This design was run with modified .lib files in place of the original ASAP7 PDK's. Gate delays, capacitances and power were changed (see the excerpt below), so these are not the results of the original ASAP7. The PDK's .lef, .gds and wire RC files are unchanged.

File: src/rtl/apb_master_pkg.sv
// Shared types and constants for the APB master bridge.
package apb_master_pkg;

  typedef enum logic [1:0] {
    IDLE   = 2'd0,
    SETUP  = 2'd1,
    ACCESS = 2'd2,
    RESP   = 2'd3
  } state_e;

  localparam logic [1:0] PSEL_NONE = 2'b00;
  localparam logic [1:0] PSEL_GPIO = 2'b01;
  localparam logic [1:0] PSEL_UART = 2'b10;

  localparam int unsigned REGION_GPIO = 0;
  localparam int unsigned REGION_UART = 1;

endpackage

File: src/rtl/apb_master_bridge_addr_decode.sv
// Address field to peripheral select decoder. Unknown regions flag decode_err.
module apb_addr_decode
  import apb_master_pkg::*;
#(
  parameter int FIELD_W = 4
) (
  input  logic [FIELD_W-1:0] field,
  output logic [1:0]         psel,
  output logic               decode_err
);

  // Map region code to a one-hot select; anything else is an error.
  always_comb begin
    psel       = PSEL_NONE;
    decode_err = 1'b1;
    if (field == FIELD_W'(REGION_GPIO)) begin
      psel       = PSEL_GPIO;
      decode_err = 1'b0;
    end else if (field == FIELD_W'(REGION_UART)) begin
      psel       = PSEL_UART;
      decode_err = 1'b0;
    end
  end

endmodule

File: src/rtl/apb_master_bridge.sv
// Host valid/ready to APB master bridge (GPIO / UART slaves).
// Optional APB_TIMEOUT_EN: abort ACCESS after TIMEOUT_CYCLES without pready.
// All outputs are registered; the APB address/data/write hold their last value.
module apb_master_bridge
  import apb_master_pkg::*;
#(
  parameter int SEL_MSB        = 15,
  parameter int SEL_LSB        = 12
`ifdef APB_TIMEOUT_EN
  ,
  parameter int TIMEOUT_CYCLES = 16,
  parameter int TO_W           = 5
`endif
) (
  input  logic        clk,
  input  logic        rst_n,
  input  logic        req_valid,
  output logic        req_ready,
  input  logic        req_write,
  input  logic [31:0] req_addr,
  input  logic [31:0] req_wdata,
  output logic        resp_valid,
  output logic [31:0] resp_rdata,
  output logic        resp_err,
  output logic [1:0]  psel,
  output logic        pen,
  output logic        pwr,
  output logic [31:0] pAdd,
  output logic [31:0] pwData,
  input  logic [31:0] prdata_gpio,
  input  logic [31:0] prdata_uart,
  input  logic        pready
);

  localparam int FIELD_W = SEL_MSB - SEL_LSB + 1;

  state_e      state_q, state_d;
  logic        req_ready_q, req_ready_d;
  logic        resp_valid_q, resp_valid_d;
  logic [31:0] resp_rdata_q, resp_rdata_d;
  logic        resp_err_q, resp_err_d;
  logic [1:0]  psel_q, psel_d;
  logic        pen_q, pen_d;
  logic        pwr_q, pwr_d;
  logic [31:0] pAdd_q, pAdd_d;
  logic [31:0] pwData_q, pwData_d;
`ifdef APB_TIMEOUT_EN
  logic [TO_W-1:0] to_cnt_q, to_cnt_d;
`endif

  logic [1:0] dec_psel;
  logic       dec_err;

  apb_addr_decode #(.FIELD_W(FIELD_W)) u_decode (
    .field      (req_addr[SEL_MSB:SEL_LSB]),
    .psel       (dec_psel),
    .decode_err (dec_err)
  );

  // Next-state and next-output logic; outputs are computed one cycle ahead.
  always_comb begin
    state_d      = state_q;
    req_ready_d  = req_ready_q;
    resp_valid_d = 1'b0;
    resp_rdata_d = resp_rdata_q;
    resp_err_d   = resp_err_q;
    psel_d       = psel_q;
    pen_d        = pen_q;
    pwr_d        = pwr_q;
    pAdd_d       = pAdd_q;
    pwData_d     = pwData_q;
`ifdef APB_TIMEOUT_EN
    to_cnt_d     = to_cnt_q;
`endif
    unique case (state_q)
      IDLE: begin
        req_ready_d = 1'b1;
        if (req_valid) begin
          req_ready_d = 1'b0;
          if (dec_err) begin
            // Bad region: no bus cycle, answer with an error straight away.
            state_d      = RESP;
            resp_valid_d = 1'b1;
            resp_err_d   = 1'b1;
            resp_rdata_d = '0;
          end else begin
            state_d  = SETUP;
            psel_d   = dec_psel;
            pen_d    = 1'b0;
            pwr_d    = req_write;
            pAdd_d   = req_addr;
            pwData_d = req_wdata;
          end
        end
      end
      SETUP: begin
        state_d = ACCESS;
        pen_d   = 1'b1;
`ifdef APB_TIMEOUT_EN
        to_cnt_d = '0;
`endif
      end
      ACCESS: begin
        if (pready) begin
          state_d      = RESP;
          resp_valid_d = 1'b1;
          resp_err_d   = 1'b0;
          resp_rdata_d = pwr_q ? 32'h0 :
                         (psel_q == PSEL_GPIO) ? prdata_gpio : prdata_uart;
          psel_d       = PSEL_NONE;
          pen_d        = 1'b0;
        end
`ifdef APB_TIMEOUT_EN
        else if (to_cnt_q == TO_W'(TIMEOUT_CYCLES - 1)) begin
          // This is the last allowed wait cycle; give up with an error.
          state_d      = RESP;
          resp_valid_d = 1'b1;
          resp_err_d   = 1'b1;
          resp_rdata_d = '0;
          psel_d       = PSEL_NONE;
          pen_d        = 1'b0;
        end else begin
          to_cnt_d = to_cnt_q + 1'b1;
        end
`endif
      end
      RESP: begin
        state_d     = IDLE;
        req_ready_d = 1'b1;
      end
      default: state_d = IDLE;
    endcase
  end

  // State and output registers with asynchronous reset.
  always_ff @(posedge clk or negedge rst_n) begin
    if (!rst_n) begin
      state_q      <= IDLE;
      req_ready_q  <= 1'b1;
      resp_valid_q <= 1'b0;
      resp_rdata_q <= '0;
      resp_err_q   <= 1'b0;
      psel_q       <= PSEL_NONE;
      pen_q        <= 1'b0;
      pwr_q        <= 1'b0;
      pAdd_q       <= '0;
      pwData_q     <= '0;
`ifdef APB_TIMEOUT_EN
      to_cnt_q     <= '0;
`endif
    end else begin
      state_q      <= state_d;
      req_ready_q  <= req_ready_d;
      resp_valid_q <= resp_valid_d;
      resp_rdata_q <= resp_rdata_d;
      resp_err_q   <= resp_err_d;
      psel_q       <= psel_d;
      pen_q        <= pen_d;
      pwr_q        <= pwr_d;
      pAdd_q       <= pAdd_d;
      pwData_q     <= pwData_d;
`ifdef APB_TIMEOUT_EN
      to_cnt_q     <= to_cnt_d;
`endif
    end
  end

  assign req_ready  = req_ready_q;
  assign resp_valid = resp_valid_q;
  assign resp_rdata = resp_rdata_q;
  assign resp_err   = resp_err_q;
  assign psel       = psel_q;
  assign pen        = pen_q;
  assign pwr        = pwr_q;
  assign pAdd       = pAdd_q;
  assign pwData     = pwData_q;

endmodule

File: config.mk
export PLATFORM = asap7
export DESIGN_NAME = apb_master_bridge
export DESIGN_NICKNAME = d
export VERILOG_FILES = /design/src/rtl/apb_master_pkg.sv /design/src/rtl/apb_master_bridge_addr_decode.sv /design/src/rtl/apb_master_bridge.sv
export SDC_FILE = /design/constraint.sdc
export NUM_CORES = 1
export LEC_CHECK = 0
export BUFFER_PORTS_ARGS = -buffer_cell BUFx2_ASAP7_75t_R
export CORE_AREA = 1 1 14.3 14.5
export CORNER = WC
export CTS_CLUSTER_SIZE = 25
export DETAILED_ROUTE_END_ITERATION = 10
export DIE_AREA = 0 0 15.3 15.5
export PLACE_DENSITY = 0.89
export SETUP_SLACK_MARGIN = 50.0
export SYNTH_ARGS = -nofsm -noshare
export SYNTH_HDL_FRONTEND = slang
export SYNTH_SLANG_ARGS = --single-unit
export WC_NLDM_LIB_FILES = /design/modified/asap7sc7p5t_AO_RVT_SS_nldm_211120.lib /design/modified/asap7sc7p5t_INVBUF_RVT_SS_nldm_220122.lib /design/modified/asap7sc7p5t_OA_RVT_SS_nldm_211120.lib /design/modified/asap7sc7p5t_SIMPLE_RVT_SS_nldm_211120.lib /design/modified/asap7sc7p5t_SEQ_RVT_SS_nldm_220123.lib
File: constraint.sdc
# times in ps, capacitances in fF
create_clock -name clk -period 430 [get_ports clk]
set_clock_uncertainty 10 [all_clocks]
set_input_delay 43 -clock clk [delete_from_list [all_inputs] [get_ports clk]]
set_output_delay 43 -clock clk [all_outputs]
set_load 2 [all_outputs]
File: asap7_excerpts/config.mk
# Excerpt of asap7/config.mk
# The design's config.mk overrides what is set with ?=.
export DONT_USE_CELLS          = *x1p*_ASAP7* *xp*_ASAP7*
export DONT_USE_CELLS          += SDF* ICG*
export MIN_ROUTING_LAYER       ?= M2
export MIN_CLK_ROUTING_LAYER   ?= M4
export MAX_ROUTING_LAYER       ?= M7
File: asap7_excerpts/tech.lef
# Excerpt of asap7/lef/asap7_tech_1x_201209.lef
LAYER M1
  TYPE ROUTING ;
  DIRECTION VERTICAL ;
  PITCH 0.036 ;
  WIDTH 0.018 ;
END M1
LAYER M2
  TYPE ROUTING ;
  DIRECTION HORIZONTAL ;
  WIDTH 0.018 ;
  PITCH 0.045 0.036 ;
END M2
LAYER M3
  TYPE ROUTING ;
  DIRECTION VERTICAL ;
  PITCH 0.036 ;
  WIDTH 0.018 ;
END M3
LAYER M4
  TYPE ROUTING ;
  DIRECTION HORIZONTAL ;
  PITCH 0.048 ;
  WIDTH 0.024 ;
END M4
LAYER M5
  TYPE ROUTING ;
  DIRECTION VERTICAL ;
  PITCH 0.048 ;
  WIDTH 0.024 ;
END M5
LAYER M6
  TYPE ROUTING ;
  DIRECTION HORIZONTAL ;
  PITCH 0.064 ;
  WIDTH 0.032 ;
END M6
LAYER M7
  TYPE ROUTING ;
  DIRECTION VERTICAL ;
  PITCH 0.064 ;
  WIDTH 0.032 ;
  TYPE ROUTING ;
  DIRECTION VERTICAL ;
END M7
# Excerpt of asap7/lef/asap7sc7p5t_28_R_1x_220121a.lef
SITE asap7sc7p5t
  CLASS CORE ;
  SIZE 0.054 BY 0.270 ;
END asap7sc7p5t
File: asap7_excerpts/setRC.tcl
# Excerpt of asap7/setRC.tcl
# Resistance in kohm and capacitance in fF, per um of wire. Final timing uses extracted values instead.
set_layer_rc -layer M2 -resistance 4.62311E-02 -capacitance 1.84542E-01
set_layer_rc -layer M3 -resistance 3.63251E-02 -capacitance 1.53955E-01
set_layer_rc -layer M4 -resistance 2.03083E-02 -capacitance 1.89434E-01
set_layer_rc -layer M5 -resistance 1.93005E-02 -capacitance 1.71593E-01
set_layer_rc -layer M6 -resistance 1.18619E-02 -capacitance 1.76146E-01
set_layer_rc -layer M7 -resistance 1.25311E-02 -capacitance 1.47030E-01
set_wire_rc -signal -resistance 3.23151E-02 -capacitance 1.73323E-01
set_wire_rc -clock -resistance 5.13971E-02 -capacitance 1.44549E-01
File: asap7_excerpts/modified/cells.lib
/* Modified .lib (not the original ASAP7 values) */
/* An excerpt, not the whole library; the values are the modified ones that the flow read. It holds,
   for a selection of cell families, the type with the most instances after synthesis (run 1). Some
   cells of the worst setup path after synthesis (run 1) are included. Some of that path's arcs have
   their delay table, with only the index points near the path's slews and loads. Of an arc's
   conditions, only those that set its delay on the path are kept. Further tables are examples, with
   their first few index points only. Units and nominal conditions, the same in each file, are given
   once. Everything else is left out. */
/* /design/modified/asap7sc7p5t_AO_RVT_SS_nldm_211120.lib (modified) */
library (asap7sc7p5t_AO_RVT_SS_nldm_211120) {
  delay_model : table_lookup;
  capacitive_load_unit (1,ff);
  leakage_power_unit : "1pW";
  time_unit : "1ps";
  voltage_unit : "1V";
  nom_voltage : 0.63;
  lu_table_template (delay_template_7x7_x1) {
    variable_1 : input_net_transition;
    variable_2 : total_output_net_capacitance;
  }
  cell (AO21x1_ASAP7_75t_R) {
    area : 0.08748;
    leakage_power () {
      value : 2345.49;
    }
    pin (Y) {
      direction : output;
      function : "(A1 * A2) + (B)";
      timing () {
        related_pin : "B";
        timing_sense : positive_unate;
        timing_type : combinational;
        when : "(!A1 * A2)";
        cell_fall (delay_template_7x7_x1) {
          index_1 ("5, 10, 20, 40");
          index_2 ("0.72, 1.44");
          values ( \
            "37.5527, 43.1141", \
            "39.0678, 44.6137", \
            "41.8808, 47.4406", \
            "47.5289, 53.0915" \
          );
        }
      }
    }
    pin (A1) {
      direction : input;
      capacitance : 0.339574;
      rise_capacitance : 0.339574;
      fall_capacitance : 0.33466;
    }
    pin (A2) {
      direction : input;
      capacitance : 0.348646;
      rise_capacitance : 0.348489;
      fall_capacitance : 0.348646;
    }
    pin (B) {
      direction : input;
      capacitance : 0.349233;
      rise_capacitance : 0.346725;
      fall_capacitance : 0.349233;
    }
  }
}
/* /design/modified/asap7sc7p5t_INVBUF_RVT_SS_nldm_220122.lib (modified) */
library (asap7sc7p5t_INVBUF_RVT_SS_nldm_211120) {
  lu_table_template (delay_template_7x7_x1) {
    variable_1 : input_net_transition;
    variable_2 : total_output_net_capacitance;
  }
  cell (BUFx2_ASAP7_75t_R) {
    area : 0.0729;
    leakage_power () {
      value : 3319.18;
    }
    pin (Y) {
      direction : output;
      function : "A";
    }
    pin (A) {
      direction : input;
      capacitance : 0.42546;
      rise_capacitance : 0.42546;
      fall_capacitance : 0.425355;
    }
  }
  cell (BUFx6f_ASAP7_75t_R) {
    area : 0.1458;
    pin (Y) {
      direction : output;
      function : "A";
      timing () {
        related_pin : "A";
        timing_sense : positive_unate;
        timing_type : combinational;
        cell_fall (delay_template_7x7_x1) {
          index_1 ("20, 40");
          index_2 ("2.88, 5.76, 11.52");
          values ( \
            "31.4009, 35.0898, 41.2435", \
            "38.9008, 42.6149, 48.7363" \
          );
        }
      }
    }
    pin (A) {
      direction : input;
      capacitance : 0.940162;
      rise_capacitance : 0.940162;
      fall_capacitance : 0.939137;
    }
  }
  cell (INVx1_ASAP7_75t_R) {
    area : 0.04374;
    leakage_power () {
      value : 862.733;
    }
    pin (Y) {
      direction : output;
      function : "!A";
      timing () {
        related_pin : "A";
        timing_sense : negative_unate;
        timing_type : combinational;
        cell_rise (delay_template_7x7_x1) {
          index_1 ("5, 10");
          index_2 ("0.72, 1.44, 2.88");
          values ( \
            "12.3207, 18.1329, 29.6096", \
            "14.5148, 20.3671, 31.857" \
          );
        }
      }
    }
    pin (A) {
      direction : input;
      capacitance : 0.381986;
      rise_capacitance : 0.381986;
      fall_capacitance : 0.381554;
    }
  }
}
/* /design/modified/asap7sc7p5t_OA_RVT_SS_nldm_211120.lib (modified) */
library (asap7sc7p5t_OA_RVT_SS_nldm_211120) {
  lu_table_template (delay_template_7x7_x1) {
    variable_1 : input_net_transition;
    variable_2 : total_output_net_capacitance;
  }
  power_lut_template (power_template_7x7_x1) {
    variable_1 : input_transition_time;
    variable_2 : total_output_net_capacitance;
  }
  cell (OA21x2_ASAP7_75t_R) {
    area : 0.10206;
    leakage_power () {
      value : 3219.43;
    }
    pin (Y) {
      direction : output;
      function : "(A1 * B) + (A2 * B)";
      timing () {
        related_pin : "A1";
        timing_sense : positive_unate;
        timing_type : combinational;
        cell_rise (delay_template_7x7_x1) {
          index_1 ("10, 20, 40");
          index_2 ("1.44, 2.88");
          values ( \
            "31.4111, 37.1632", \
            "34.8289, 40.5536", \
            "41.3049, 47.0095" \
          );
        }
      }
      internal_power () {
        related_pin : "B";
        when : "(!A1 * A2)";
        rise_power (power_template_7x7_x1) {
          index_1 ("5, 10, 20");
          index_2 ("1.44, 2.88, 5.76");
          values ( \
            "0.10324, 0.107776, 0.112001", \
            "0.101796, 0.106172, 0.11047", \
            "0.0993563, 0.103318, 0.107611" \
          );
        }
      }
    }
    pin (A1) {
      direction : input;
      capacitance : 0.348843;
      rise_capacitance : 0.345665;
      fall_capacitance : 0.348843;
    }
    pin (A2) {
      direction : input;
      capacitance : 0.369188;
      rise_capacitance : 0.369188;
      fall_capacitance : 0.368659;
    }
    pin (B) {
      direction : input;
      capacitance : 0.361493;
      rise_capacitance : 0.361493;
      fall_capacitance : 0.357372;
    }
  }
}
/* /design/modified/asap7sc7p5t_SIMPLE_RVT_SS_nldm_211120.lib (modified) */
library (asap7sc7p5t_SIMPLE_RVT_SS_nldm_211120) {
  lu_table_template (delay_template_7x7_x1) {
    variable_1 : input_net_transition;
    variable_2 : total_output_net_capacitance;
  }
  power_lut_template (power_template_7x7_x1) {
    variable_1 : input_transition_time;
    variable_2 : total_output_net_capacitance;
  }
  cell (AND2x2_ASAP7_75t_R) {
    area : 0.08748;
    pin (Y) {
      direction : output;
      function : "(A * B)";
      timing () {
        related_pin : "A";
        timing_sense : positive_unate;
        timing_type : combinational;
        cell_fall (delay_template_7x7_x1) {
          index_1 ("40, 80, 160");
          index_2 ("1.44, 2.88, 5.76");
          values ( \
            "49.9275, 55.5133, 65.0129", \
            "64.2394, 70.1024, 79.8022", \
            "83.4858, 89.9217, 100.151" \
          );
        }
      }
    }
    pin (A) {
      direction : input;
      capacitance : 0.451971;
      rise_capacitance : 0.451971;
      fall_capacitance : 0.441526;
    }
    pin (B) {
      direction : input;
      capacitance : 0.495292;
      rise_capacitance : 0.494787;
      fall_capacitance : 0.495292;
    }
  }
  cell (AND3x1_ASAP7_75t_R) {
    area : 0.08748;
    leakage_power () {
      value : 1688.74;
    }
    pin (Y) {
      direction : output;
      function : "(A * B * C)";
      internal_power () {
        related_pin : "C";
        rise_power (power_template_7x7_x1) {
          index_1 ("5, 10, 20");
          index_2 ("0.72, 1.44");
          values ( \
            "0.0492703, 0.0511012", \
            "0.0480945, 0.0498847", \
            "0.0464566, 0.0481335" \
          );
        }
      }
    }
    pin (A) {
      direction : input;
      capacitance : 0.554155;
      rise_capacitance : 0.552516;
      fall_capacitance : 0.554155;
    }
    pin (B) {
      direction : input;
      capacitance : 0.516244;
      rise_capacitance : 0.516244;
      fall_capacitance : 0.507004;
    }
    pin (C) {
      direction : input;
      capacitance : 0.515446;
      rise_capacitance : 0.515446;
      fall_capacitance : 0.50442;
    }
  }
  cell (NAND2x1_ASAP7_75t_R) {
    area : 0.08748;
    leakage_power () {
      value : 1774.63;
    }
    pin (Y) {
      direction : output;
      function : "(!A) + (!B)";
    }
    pin (A) {
      direction : input;
      capacitance : 0.665927;
      rise_capacitance : 0.665927;
      fall_capacitance : 0.642542;
    }
    pin (B) {
      direction : input;
      capacitance : 0.6656;
      rise_capacitance : 0.665533;
      fall_capacitance : 0.6656;
    }
  }
  cell (NAND3x2_ASAP7_75t_R) {
    area : 0.2916;
    pin (Y) {
      direction : output;
      function : "(!A) + (!B) + (!C)";
      timing () {
        related_pin : "B";
        timing_sense : negative_unate;
        timing_type : combinational;
        cell_rise (delay_template_7x7_x1) {
          index_1 ("10, 20, 40");
          index_2 ("2.88, 5.76");
          values ( \
            "27.2149, 37.7386", \
            "30.912, 41.5239", \
            "38.967, 49.2799" \
          );
        }
      }
    }
    pin (A) {
      direction : input;
      capacitance : 1.77641;
      rise_capacitance : 1.77422;
      fall_capacitance : 1.77641;
    }
    pin (B) {
      direction : input;
      capacitance : 1.73467;
      rise_capacitance : 1.73467;
      fall_capacitance : 1.67206;
    }
    pin (C) {
      direction : input;
      capacitance : 1.58851;
      rise_capacitance : 1.58851;
      fall_capacitance : 1.51454;
    }
  }
  cell (NOR3x1_ASAP7_75t_R) {
    area : 0.16038;
    leakage_power () {
      value : 2086.71;
    }
    pin (Y) {
      direction : output;
      function : "(!A * !B * !C)";
      timing () {
        related_pin : "A";
        timing_sense : negative_unate;
        timing_type : combinational;
        cell_rise (delay_template_7x7_x1) {
          index_1 ("5, 10");
          index_2 ("0.72, 1.44");
          values ( \
            "11.8119, 15.9049", \
            "12.7177, 16.8551" \
          );
        }
      }
    }
    pin (A) {
      direction : input;
      capacitance : 0.952221;
      rise_capacitance : 0.952221;
      fall_capacitance : 0.948602;
    }
    pin (B) {
      direction : input;
      capacitance : 0.923037;
      rise_capacitance : 0.895364;
      fall_capacitance : 0.923037;
    }
    pin (C) {
      direction : input;
      capacitance : 0.888295;
      rise_capacitance : 0.8552;
      fall_capacitance : 0.888295;
    }
  }
  cell (OR3x1_ASAP7_75t_R) {
    area : 0.08748;
    leakage_power () {
      value : 1562.26;
    }
    pin (Y) {
      direction : output;
      function : "(A) + (B) + (C)";
      timing () {
        related_pin : "A";
        timing_sense : positive_unate;
        timing_type : combinational;
        cell_rise (delay_template_7x7_x1) {
          index_1 ("5, 10, 20");
          index_2 ("0.72, 1.44, 2.88");
          values ( \
            "15.9782, 20.026, 27.7825", \
            "17.4267, 21.4944, 29.2875", \
            "20.3154, 24.3616, 32.0661" \
          );
        }
      }
    }
    pin (A) {
      direction : input;
      capacitance : 0.362458;
      rise_capacitance : 0.362458;
      fall_capacitance : 0.36197;
    }
    pin (B) {
      direction : input;
      capacitance : 0.337196;
      rise_capacitance : 0.332844;
      fall_capacitance : 0.337196;
    }
    pin (C) {
      direction : input;
      capacitance : 0.33754;
      rise_capacitance : 0.331643;
      fall_capacitance : 0.33754;
    }
  }
  cell (TIEHIx1_ASAP7_75t_R) {
    area : 0.04374;
    leakage_power () {
      value : 1.08338;
    }
    pin (H) {
      direction : output;
      function : "1";
    }
  }
  cell (XOR2x2_ASAP7_75t_R) {
    area : 0.16038;
    leakage_power () {
      value : 3126.95;
    }
    pin (Y) {
      direction : output;
      function : "(A * !B) + (!A * B)";
      timing () {
        related_pin : "A";
        timing_sense : positive_unate;
        timing_type : combinational;
        when : "!B";
        cell_rise (delay_template_7x7_x1) {
          index_1 ("5, 10");
          index_2 ("1.44, 2.88, 5.76");
          values ( \
            "26.2412, 31.0915, 39.4485", \
            "27.3983, 32.2382, 40.5893" \
          );
        }
      }
    }
    pin (A) {
      direction : input;
      capacitance : 0.694749;
      rise_capacitance : 0.642476;
      fall_capacitance : 0.694749;
    }
    pin (B) {
      direction : input;
      capacitance : 0.738948;
      rise_capacitance : 0.738948;
      fall_capacitance : 0.732385;
    }
  }
}
/* /design/modified/asap7sc7p5t_SEQ_RVT_SS_nldm_220123.lib (modified) */
library (asap7sc7p5t_SEQ_RVT_SS_nldm_220123) {
  lu_table_template (delay_template_7x7) {
    variable_1 : input_net_transition;
    variable_2 : total_output_net_capacitance;
  }
  power_lut_template (passive_power_template_7x1) {
    variable_1 : input_transition_time;
  }
  cell (DFFASRHQNx1_ASAP7_75t_R) {
    area : 0.37908;
    leakage_power () {
      value : 6166.76;
    }
    pin (QN) {
      direction : output;
      function : "IQN";
      timing () {
        related_pin : "CLK";
        timing_sense : non_unate;
        timing_type : rising_edge;
        cell_fall (delay_template_7x7) {
          index_1 ("5, 10");
          index_2 ("0.72, 1.44, 2.88");
          values ( \
            "85.9695, 95.9773, 111.167", \
            "87.9298, 97.9602, 113.153" \
          );
        }
      }
    }
    pin (CLK) {
      direction : input;
      capacitance : 0.381904;
      rise_capacitance : 0.381904;
      fall_capacitance : 0.381388;
      internal_power () {
        when : "(!D * !RESETN * !SETN * !QN)";
        rise_power (passive_power_template_7x1) {
          index_1 ("5, 10");
          values ( \
            "0.131606, 0.130632" \
          );
        }
      }
    }
    pin (D) {
      direction : input;
      capacitance : 0.464474;
      rise_capacitance : 0.464474;
      fall_capacitance : 0.45909;
    }
    pin (RESETN) {
      direction : input;
      capacitance : 0.619542;
      rise_capacitance : 0.619542;
      fall_capacitance : 0.616938;
    }
    pin (SETN) {
      direction : input;
      capacitance : 0.903241;
      rise_capacitance : 0.903241;
      fall_capacitance : 0.902792;
    }
    ff (IQN,IQNN) {
      clear : "!SETN";
      clocked_on : "CLK";
      next_state : "!D";
      preset : "!RESETN";
    }
  }
}
# results with the modified .lib
The excerpt's cells in the synthesized netlist (run 1)
Instances and area: DFFASRHQNx1 (number 105, total area 39.803 um^2); INVx1 (number 105, total area 4.593 um^2); BUFx2 (number 99, total area 7.217 um^2); OA21x2 (number 98, total area 10.002 um^2); AND3x1 (number 94, total area 8.223 um^2); AO21x1 (number 63, total area 5.511 um^2); BUFx6f (number 35, total area 5.103 um^2); AND2x2 (number 6, total area 0.525 um^2); NAND2x1 (number 3, total area 0.262 um^2); NAND3x2 (number 1, total area 0.292 um^2); NOR3x1 (number 1, total area 0.160 um^2); XOR2x2 (number 1, total area 0.160 um^2); OR3x1 (number 1, total area 0.087 um^2); TIEHIx1 (number 1, total area 0.044 um^2); types not in the excerpt (9) (number 51, total area 9.521 um^2); all cells (number 664, total area 91.504 um^2).

Slew, load and delay along the worst setup path after synthesis (run 1)
No wires, ideal clock.

Kind: reg-to-reg. Launch clock arrival: 0.0 ps.

Arc by arc: DFFASRHQNx1 (pins CLK -> QN, edge in and out rise -> fall, input transition 0.0 ps, load 2.71 fF, arc delay 107.3 ps, output arrival 107.3 ps); AND2x2 (pins A -> Y, edge in and out fall -> fall, input transition 62.3 ps, load 0.35 fF, arc delay 53.6 ps, output arrival 160.9 ps); AO21x1 (pins B -> Y, edge in and out fall -> fall, input transition 14.2 ps, load 0.94 fF, arc delay 41.9 ps, output arrival 202.8 ps); BUFx6f (pins A -> Y, edge in and out fall -> fall, input transition 21.3 ps, load 6.71 fF, arc delay 36.6 ps, output arrival 239.4 ps); NAND3x2 (pins B -> Y, edge in and out fall -> rise, input transition 20.3 ps, load 4.11 fF, arc delay 35.6 ps, output arrival 275.0 ps); BUFx6f (pins A -> Y, edge in and out rise -> rise, input transition 60.9 ps, load 3.49 fF, arc delay 41.8 ps, output arrival 316.8 ps); OA21x2 (pins A1 -> Y, edge in and out rise -> rise, input transition 18.1 ps, load 0.94 fF, arc delay 32.2 ps, output arrival 349.0 ps); BUFx6f (pins A -> Y, edge in and out rise -> rise, input transition 15.7 ps, load 0.46 fF, arc delay 23.2 ps, output arrival 372.2 ps).

Data arrival time: 372.2 ps. Required time: 385.1 ps. Slack: 12.9 ps.

# results with the modified .lib
==> flow_summary_export.csv, run 1 <==
group,metric,value,unit
setup_path,critical_path_arrival,471,ps
synthesis,syn_avg_cell_area,0.138,um^2
synthesis,yosysSeqAreaShare,0.435,
final_layout,antenna_cells,0,
synthesis,postSynthCellCount,664,
final_layout,fillers,756,
drt,via_count,7189,
placement,pre_cts_ws,16.2,ps
setup_path,endpoint_kind,"flip-flop",
worst_hold_path,holdCritPathClass,"input pin to flip-flop",
floorplanning,placementRows,49,
sta,fin_crit_sh,0.951,
setup_path,cp_max_fo,12,
final_layout,drive_above_1_share,0.527,
sta,hold_viol_final,0,
synthesis,ys.flop_type,"DFFASRHQNx1",
synthesis,ys_seq_elements,105,
final_layout,multi_input_area,34.0,um^2
final_layout,final_nets,1134,
final_layout,ff_latch_area,39.8,um^2
setup_path,criticalPathCategory,"flip-flop to flip-flop",
clock_tree,root_buffer,"BUFx4",
final_layout,area_growth_syn_to_layout,30.9,%
setup_path,worstPathRequired,492,ps
sta,timing.setup.tns,0,ps
final_layout,stdcell_area,120,um^2
final_layout,final_core_util,0.684,
sta,report.final.slew_viol_count,0,
setup_path,cp_num_buf_inv,3,
drt,post-route-drc-count,0,
run_status,status,"complete, no violations",
placement,gp_congestion,0.585,
clock_tree,numClockSinks,105,
power,p_per_area,8060,mW/mm^2
synthesis,async_reset_ff_frac,1.00,
floorplanning,dieHeight,15.5,um
grt,overflow,0,
drt,antenna_left,0,
clock_tree,clockBufferDepth,2,
synthesis,netlist_area,91.5,um^2
floorplanning,io_pins,236,
clock_tree,clk_latency,103,ps
grt,grt_pass1_vias,6816,
setup_path,path_cells,"BUFx3, AND3x4, NAND2x2, BUFx3, BUFx12f, AO21x1",
grt,grt_pass1_wl,3550,um
drt,vias_per_cell,6.51,
grt,track_usage,0.118,
clock_tree,cts_buffers,9,
floorplanning,dieWidth,15.3,um
placement,dp_hpwl,1520,um
sta,maxSlewHeadroom,0.562,
power,vdd_drop_max,0.00290,V
clock_tree,h-tree-depth,3,
setup_path,cp-start-kind,"flip-flop",
floorplanning,start_util,0.523,
setup_path,cpLargestDelayFamily,"flip-flops",
drt,wl,2370,um
placement,postPlaceCellArea,106,um^2
floorplanning,dieArea,237,um^2
drt,drtIter0Drc,196,
run,max_cap_violations,0,
synthesis,yosysWarnings,1,
floorplanning,core_region_area,175,um^2
sta,rsz0062_at_grt,"yes",
sta,tightest_slew,140,ps
drt,wl_per_cell,2.14,um
sta,min_period,409,ps
setup_path,crit_top_cell,"BUFx3",
synthesis,ys_types,23,
sta,max_freq,2.44,GHz
clock_tree,clk_pin_slew,48,ps
setup_path,crit_path_top_delay_cell,"DFFASRHQNx1",
placement,io_buffers,235,
sta,finalSetupViolations,0,
clock_tree,cts_tree,"built",
drt,firstDrtPassIters,4,
power,total_leakage_power,2070,nW
setup_path,crit_path_max_incr_delay,122,ps
grt,grt_max_degree,54,
sta,final.setup.worst_slack,21.0,ps
## state kept, by name, summed over array words and instances (netlist names)
register and count:
pwr 1, resp_rdata 32, resp_valid 1, state_q 2, pAdd 32, resp_err 1
req_ready 1, pwData 32, psel 2, pen 1
## layout by cell type (no fill, tap or decap), types with 2 or more instances in the layout
cell type	count
INVx2	3
OAI21x1	2
BUFx4	12
AND2x2	2
BUFx4f	2
AND3x1	93
INVx4	2
NAND2x2	2
AND2x4	4
OA21x2	98
BUFx3	23
AO31x2	32
BUFx6f	22
AO21x1	62
BUFx12f	11
BUFx2	306
TIEHIx1	105
CKINVDCx5p33	4
INVx1	102
DFFASRHQNx1	105
## final timing paths
kind | startpoint | endpoint | slack, ps | cells past startpoint
max | state_q[1] | pAdd[3] | 21 | 6
min | req_wdata[10] | pwData[10] | 5 | 4
max reg2reg | state_q[1] | pAdd[3] | 21 | 6
min reg2reg | pAdd[12] | pAdd[12] | 72 | 1
max in group asynchronous | rst_n | resp_rdata[21] | 298 | 5
min in group asynchronous | rst_n | req_ready | 35 | 5
## per-layer routing
layer | vias to the layer above | routed length [um] | global-route usage | share of wire
M1 | 2642 | - | - | -
M2 | 3740 | 700 | 0.249 | 0.30
M3 | 691 | 1130 | 0.236 | 0.48
M4 | 116 | 414 | 0.0542 | 0.18
M5 | 0 | 118 | 0.0436 | 0.050
M6 | 0 | 0 | 0 | 0
M7 | - | 0 | 0 | 0
## worst reg2reg max path, stage by stage (launching register included)
cell	delay [ps]
DFFASRHQNx1	122
BUFx3	46
AND3x4	53
NAND2x2	37
BUFx3	42
BUFx12f	29
AO21x1	41
## kinds of logic (layout without fill, tap and decap cells)
| kind of cell | after synthesis | in the layout | synth area share |
|---|---|---|---|
| DFF | 105 | 105 | 0.435 |
| other | 1 | 105 | 0.000478 |
| and+or+nand+nor | 107 | 107 | 0.105 |
| AOI/OAI and AO/OA | 199 | 199 | 0.259 |
| buffers and inverters | 251 | 489 | 0.198 |
| xor gates and xnor gates | 1 | 1 | 0.00175 |
## through the flow
step	std cells	hold slack (ps)	total power, W
6_report	1104	4.77	0.000966
3_5_place_dp	982	53.1	0.000808
4_1_cts	1094	1.12	0.000955
2_1_floorplan	768	-12.8	0.000825
5_1_grt	1104	0.117	0.00101
3_3_place_gp	982	52.7	0.000798
## repair_timing
| action | CTS | global route |
|---|---|---|
| setup endpoints to repair | 59 | 103 |
| setup buffers | 13 | 7 |
| hold endpoints to repair | 120 | 2 |
| pin swaps | 16 | 6 |
| gates cloned | 11 | 1 |
| hold buffers | 72 | 2 |
## Yosys cell counts (all sizes together) (2+ instances only)
master	number	area (um^2)
AO31	32	7.46
INV	105	4.59
OA21	98	10.0
OAI21	2	0.233
BUF	146	13.5
AND2	6	0.525
DFFASRHQN	105	39.8
AO21	63	5.51
AND3	94	8.22
NAND2	3	0.262
## final cells by class
cell class	count	share of cell area
inverters	105	0.0387
flip-flops and latches	105	0.332
clock inverters	7	0.0151
clock buffers	9	0.00767
multi-input cells	307	0.284
well taps	98	0.0239
repair buffers	368	0.260
tie cells	105	0.0383
## power by group
group          switching, W  internal (W)
Clock             0.0000714     0.0000310
Sequential        0.0000263      0.000226
Combinational      0.000311      0.000298
No activity file was read; power rests on OpenSTA's default activity.
==> run 2, diff against run 1 <==
--- a/config.mk
+++ b/config.mk
@@ -6,12 +6,13 @@
 export NUM_CORES = 1
 export LEC_CHECK = 0
 export BUFFER_PORTS_ARGS = -buffer_cell BUFx2_ASAP7_75t_R
-export CORE_AREA = 1 1 14.3 14.5
+export CAP_MARGIN = 20
+export CORE_AREA = 1 1 15.4 15.6
 export CORNER = WC
 export CTS_CLUSTER_SIZE = 25
 export DETAILED_ROUTE_END_ITERATION = 10
-export DIE_AREA = 0 0 15.3 15.5
-export PLACE_DENSITY = 0.89
+export DIE_AREA = 0 0 16.4 16.6
+export PLACE_DENSITY = 0.79
 export SETUP_SLACK_MARGIN = 50.0
 export SYNTH_ARGS = -nofsm -noshare
 export SYNTH_HDL_FRONTEND = slang
==> constraint.sdc (replaced) <==
# times in ps, capacitances in fF
create_clock -name clk -period 430 [get_ports clk]
set_clock_uncertainty 10 [all_clocks]
set_input_delay 21.5 -clock clk [delete_from_list [all_inputs] [get_ports clk]]
set_output_delay 21.5 -clock clk [all_outputs]
set_load 2 [all_outputs]
# results with the modified .lib
==> run 2 against run 1 <==
Fmax grew 3.1%. Utilization shrank 8.5 points. Clock power grew 9.8%. Global-route usage shrank 1.4 points. Cell count grew 9.1%. Count of clock-buffer cells in the layout grew 2. Largest power group unchanged.
==> flow_summary_export.csv, run 2 (synthesized netlist as in run 1, its figures left out) <==
group,metric,value,unit
power,combPwrFrac,0.619,
setup_path,rr_worst_depth,5,
setup_path,worstPathRequired,493,ps
sta,timing.setup.tns,0,ps
final_layout,drive_above_1_share,0.562,
clock_tree,root_buffer,"BUFx4",
clock_tree,cts_buffers,9,
drt,drtIter0Drc,155,
placement,pre_cts_ws,30.9,ps
sta,fin_crit_sh,0.923,
placement,dp_hpwl,1490,um
sta,max_freq,2.52,GHz
power,swShare,0.415,
sta,rsz0062_at_grt,"yes",
setup_path,reg2reg_from,"state_q[1]",
power,intPower,0.000556,W
run,max_cap_violations,0,
drt,vias_per_cell,6.44,
final_layout,mostFrequentLayoutCells,"BUFx2, INVx1, DFFASRHQNx1, TIEHIx1, OA21x2",
placement,placed_cells,983,
worst_hold_path,min_from,"req_wdata[10]",
drt,post-route-drc-count,0,
clock_tree,clk_latency,101,ps
drt,wl_m3,1120,um
final_layout,stdcell_area,123,um^2
sta,holdWs,17.0,ps
sta,finalSetupViolations,0,
worst_hold_path,holdPathEnd,"pwData[10]",
floorplanning,dieArea,272,um^2
setup_path,ff2ff_setup_slack,33,ps
drt,wl,2390,um
grt,grt_pass1_wl,3650,um
sta,final.setup.worst_slack,33.2,ps
final_layout,multi_input_area,33.5,um^2
sta,hold_viol_final,0,
final_layout,layout_commonest_cell,"BUFx2",
final_layout,final_nets,1228,
final_layout,final_cell_count_no_fill,1205,
setup_path,cp-start-kind,"flip-flop",
sta,min_period,397,ps
final_layout,ff_latch_area,39.8,um^2
clock_tree,clockBufferDepth,2,
floorplanning,start_util,0.445,
drt,firstDrtPassIters,4,
placement,io_buffers,235,
run_status,status,"complete, no violations",
final_layout,antenna_cells,0,
final_layout,area_growth_syn_to_layout,34.5,%
setup_path,cp_max_fo,13,
worst_hold_path,holdCritPathClass,"input pin to flip-flop",
drt,m4_wirelength,417,um
setup_path,critical_path_arrival,460,ps
placement,postPlaceCellArea,105,um^2
sta,maxSlewHeadroom,0.318,
grt,grt_max_degree,52,
floorplanning,core_region_area,206,um^2
setup_path,criticalPathCategory,"flip-flop to flip-flop",
placement,gp_congestion,0.550,
drt,antenna_left,0,
floorplanning,dieWidth,16.4,um
floorplanning,placementRows,53,
clock_tree,h-tree-depth,3,
grt,overflow,0,
sta,report.final.slew_viol_count,0,
grt,track_usage,0.104,
power,total_leakage_power,1990,nW
floorplanning,io_pins,236,
floorplanning,dieHeight,16.6,um
clock_tree,numClockSinks,105,
sta,tightest_slew,218,ps
grt,grt_pass1_vias,7122,
final_layout,fillers,905,
worst_hold_path,min_path_cells,5,
power,power_frac_clock,0.118,
setup_path,endpoint_kind,"flip-flop",
power,p_sw,0.000396,W
clock_tree,clk_pin_slew,43,ps
drt,wirelength_m2,760,um
power,p_per_area,7740,mW/mm^2
drt,wl_per_cell,1.98,um
power,vdd_drop_max,0.00258,V
power,seq_power_share,0.263,
drt,via_count,7763,
setup_path,rr_endpoint,"resp_rdata[9]",
clock_tree,cts_tree,"built",
## run 2: cell count changes in the layout (fill, tap and decap cells not counted), sizes merged
cell / change
INV: +3
BUF: +95
CKINVDC: -5
## run 2: per-layer routing
metal  track usage  vias to the layer above  share of wire
M1               -                     2829              -
M3           0.200                      738           0.47
M4          0.0507                      104           0.17
M5          0.0335                        0          0.040
M7               0                        -              0
M2           0.230                     4092           0.32
M6               0                        0              0
## run 2: worst max path at each step
stage	start	end	cells past startpoint
after floorplan	state_q[1]	resp_rdata[10]	7
after global placement	state_q[1]	resp_rdata[24]	5
after detailed placement	state_q[1]	resp_rdata[3]	5
after CTS	state_q[1]	resp_rdata[9]	5
after global routing	state_q[1]	resp_rdata[9]	5
final	state_q[1]	resp_rdata[9]	5
## run 2: final cells by class
| type | count | area share |
|---|---|---|
| sequential | 105 | 0.323 |
| timing repair buffer | 461 | 0.287 |
| multi-input combinational | 307 | 0.273 |
| inverter | 105 | 0.0380 |
| tie | 105 | 0.0373 |
| tap | 106 | 0.0251 |
| clock buffer | 11 | 0.0146 |
| clock inverter | 4 | 0.00154 |
| timing repair inverter | 1 | 0.000474 |
## run 2: worst max-delay path, cell delays in order, from the launching register on
cell and delay [ps]:
DFFASRHQNx1 123, AND2x2 52, AO21x2 57, NAND3x2 45
BUFx12f 46, OA21x2 32
## run 2: through the flow
step,power (W),util
finish,0.000953,0.599
global route,0.000996,0.599
CTS,0.000943,0.595
detailed placement,0.000803,0.511
global placement,0.000796,0.511
floorplan,0.000825,-
## run 2: what timing repair did
item,4_1_cts,5_1_grt
hold buffers,198,2
endpoints found under the setup margin,71,89
cloned,1,2
setup buffers,2,2
endpoints found under the hold margin,144,1
pin swaps,1,2
## run 2: power groups by stage
stage | Sequential (W) | Combinational, W | Clock, W
floorplan | 0.000251 | 0.000574 | 0
global placement | 0.000252 | 0.000544 | 0
detailed placement | 0.000254 | 0.000549 | 0
CTS | 0.000250 | 0.000577 | 0.000115
global route | 0.000255 | 0.000619 | 0.000122
finish | 0.000251 | 0.000590 | 0.000112
==> run 3, diff against run 2 <==
--- a/config.mk
+++ b/config.mk
@@ -12,7 +12,7 @@
 export CTS_CLUSTER_SIZE = 25
 export DETAILED_ROUTE_END_ITERATION = 10
 export DIE_AREA = 0 0 16.4 16.6
-export PLACE_DENSITY = 0.79
+export PLACE_DENSITY = 0.72
 export SETUP_SLACK_MARGIN = 50.0
 export SYNTH_ARGS = -nofsm -noshare
 export SYNTH_HDL_FRONTEND = slang
# results with the modified .lib
==> run 3 against run 2 <==
Routed wire length hardly changed. Cell count up 1.3%. Combinational power up 1%. Fmax down 0.22%. Sequential cell count did not move. Setup slack worse by 0.85 ps. Power up 2.9%. Cell area grew 2.7%. Critical path type unchanged.
==> flow_summary_export.csv, run 3 (synthesized netlist as in run 1, its figures left out) <==
group,metric,value,unit
setup_path,critical_path_arrival,462,ps
final_layout,drive_above_1_share,0.571,
floorplanning,placementRows,53,
setup_path,crit_path_max_incr_delay,127,ps
sta,max_freq,2.51,GHz
placement,io_buffers,235,
final_layout,layout_commonest_cell,"BUFx2",
floorplanning,dieArea,272,um^2
clock_tree,clk_pin_slew,46,ps
placement,gp_congestion,0.564,
drt,drtIter0Drc,159,
clock_tree,h-tree-depth,3,
grt,grt_pass1_vias,7122,
power,vdd_drop_max,0.00234,V
worst_hold_path,holdCritPathClass,"input pin to flip-flop",
sta,maxSlewHeadroom,0.448,
setup_path,criticalPathCategory,"flip-flop to flip-flop",
clock_tree,numClockSinks,105,
final_layout,mostFrequentLayoutCells,"BUFx2, DFFASRHQNx1, TIEHIx1, INVx1, OA21x2",
sta,fin_crit_sh,0.925,
power,p_per_area,7760,mW/mm^2
drt,firstDrtPassIters,6,
setup_path,cp-start-kind,"flip-flop",
clock_tree,root_buffer,"BUFx4",
run_status,status,"complete, no violations",
final_layout,final_nets,1243,
sta,timing.setup.tns,0,ps
clock_tree,cts_buffers,9,
drt,wl_per_cell,1.96,um
floorplanning,dieWidth,16.4,um
drt,post-route-drc-count,0,
setup_path,crit_path_top_delay_cell,"DFFASRHQNx1",
setup_path,endpoint_kind,"flip-flop",
drt,via_count,7622,
drt,m4_wirelength,389,um
sta,final.setup.worst_slack,32.3,ps
floorplanning,io_pins,236,
floorplanning,start_util,0.445,
setup_path,ff2ff_setup_slack,32,ps
floorplanning,core_region_area,206,um^2
final_layout,antenna_cells,0,
drt,antenna_left,0,
drt,wirelength_m2,798,um
sta,rsz0062_at_grt,"yes",
grt,grt_max_degree,66,
floorplanning,dieHeight,16.6,um
clock_tree,clockBufferDepth,2,
sta,min_period,398,ps
placement,dp_hpwl,1510,um
setup_path,path_cells,"AND2x2, AO21x2, NAND3x2, BUFx12f, OA21x2",
grt,track_usage,0.104,
power,total_leakage_power,2150,nW
run,max_cap_violations,0,
setup_path,worstPathRequired,494,ps
clock_tree,clk_latency,102,ps
drt,wl_m3,1080,um
clock_tree,cts_tree,"built",
final_layout,area_growth_syn_to_layout,38.2,%
grt,grt_pass1_wl,3630,um
sta,report.final.slew_viol_count,0,
sta,finalSetupViolations,0,
placement,pre_cts_ws,19.3,ps
sta,tightest_slew,177,ps
grt,overflow,0,
drt,vias_per_cell,6.24,
drt,wl,2390,um
sta,hold_viol_final,0,
setup_path,cp_max_fo,34,
-- run 3: cell count changes in the layout (fill, tap and decap cells not counted), moves of 2 or more --
cell     delta
BUFx12f     +5
BUFx4f      +4
BUFx3       +8
INVx1       -2
BUFx6f      -3
INVx4       +2
-- run 3: stage by stage --
step	instance area [um^2]	hold slack, ps	utilization	total power, W	instances
6_report	126	7.02	0.615	0.000981	1221
3_5_place_dp	106	32.8	0.514	0.000809	988
2_1_floorplan	97.4	-34.3	-	0.000825	768
5_1_grt	126	0.497	0.615	0.00103	1221
3_3_place_gp	106	32.3	0.514	0.000803	988
4_1_cts	124	2.35	0.601	0.000971	1206
-- run 3: metal layers --
metal,track usage,share of wire
M2,0.226,0.33
M5,0.0403,0.052
M4,0.0512,0.16
M6,0,0
M7,0,0
M3,0.194,0.45
-- run 3: path summary, 6_finish.rpt --
path                         startpoint        endpoint  cells past startpoint
hold / removal             req_addr[13]        resp_err                      4
max in group asynchronous         rst_n      state_q[1]                      5
min in group asynchronous         rst_n       req_ready                      5
hold reg to reg                pAdd[12]        pAdd[12]                      1
setup / recovery             state_q[1]  resp_rdata[27]                      5
setup reg to reg             state_q[1]  resp_rdata[27]                      5
-- run 3: area by class of cell --
| class | count | area [um^2] |
|---|---|---|
| well taps | 106 | 3.09 |
| tie cells | 105 | 4.59 |
| multi-input cells | 307 | 33.7 |
| fillers | 993 | 79.1 |
| inverters | 105 | 4.64 |
| clock buffers | 12 | 2.23 |
| repair buffers | 477 | 37.8 |
| flip-flops and latches | 105 | 39.8 |
| clock inverters | 4 | 0.569 |
-- run 3: what timing repair did --
item | in CTS | in global routing
setup endpoints to repair | 101 | 102
pin swaps | 0 | 12
hold endpoints to repair | 152 | 1
gates cloned | 1 | 5
setup buffers | 2 | 9
hold buffers | 199 | 1
-- run 3: critical path, delay by kind of cell (launching register included) --
family / cells / cell delay (ps)
DFF: 1 / 127
and+or+nand+nor: 2 / 84
buffers and inverters: 1 / 43
AOI/OAI and AO/OA: 2 / 99
-- run 3: where the power goes --
part / leakage [nW] / internal, W / switching [W]
registers: 365 / 0.000226 / 0.0000233
clock network: 85.2 / 0.0000647 / 0.0000695
logic: 1700 / 0.000289 / 0.000306
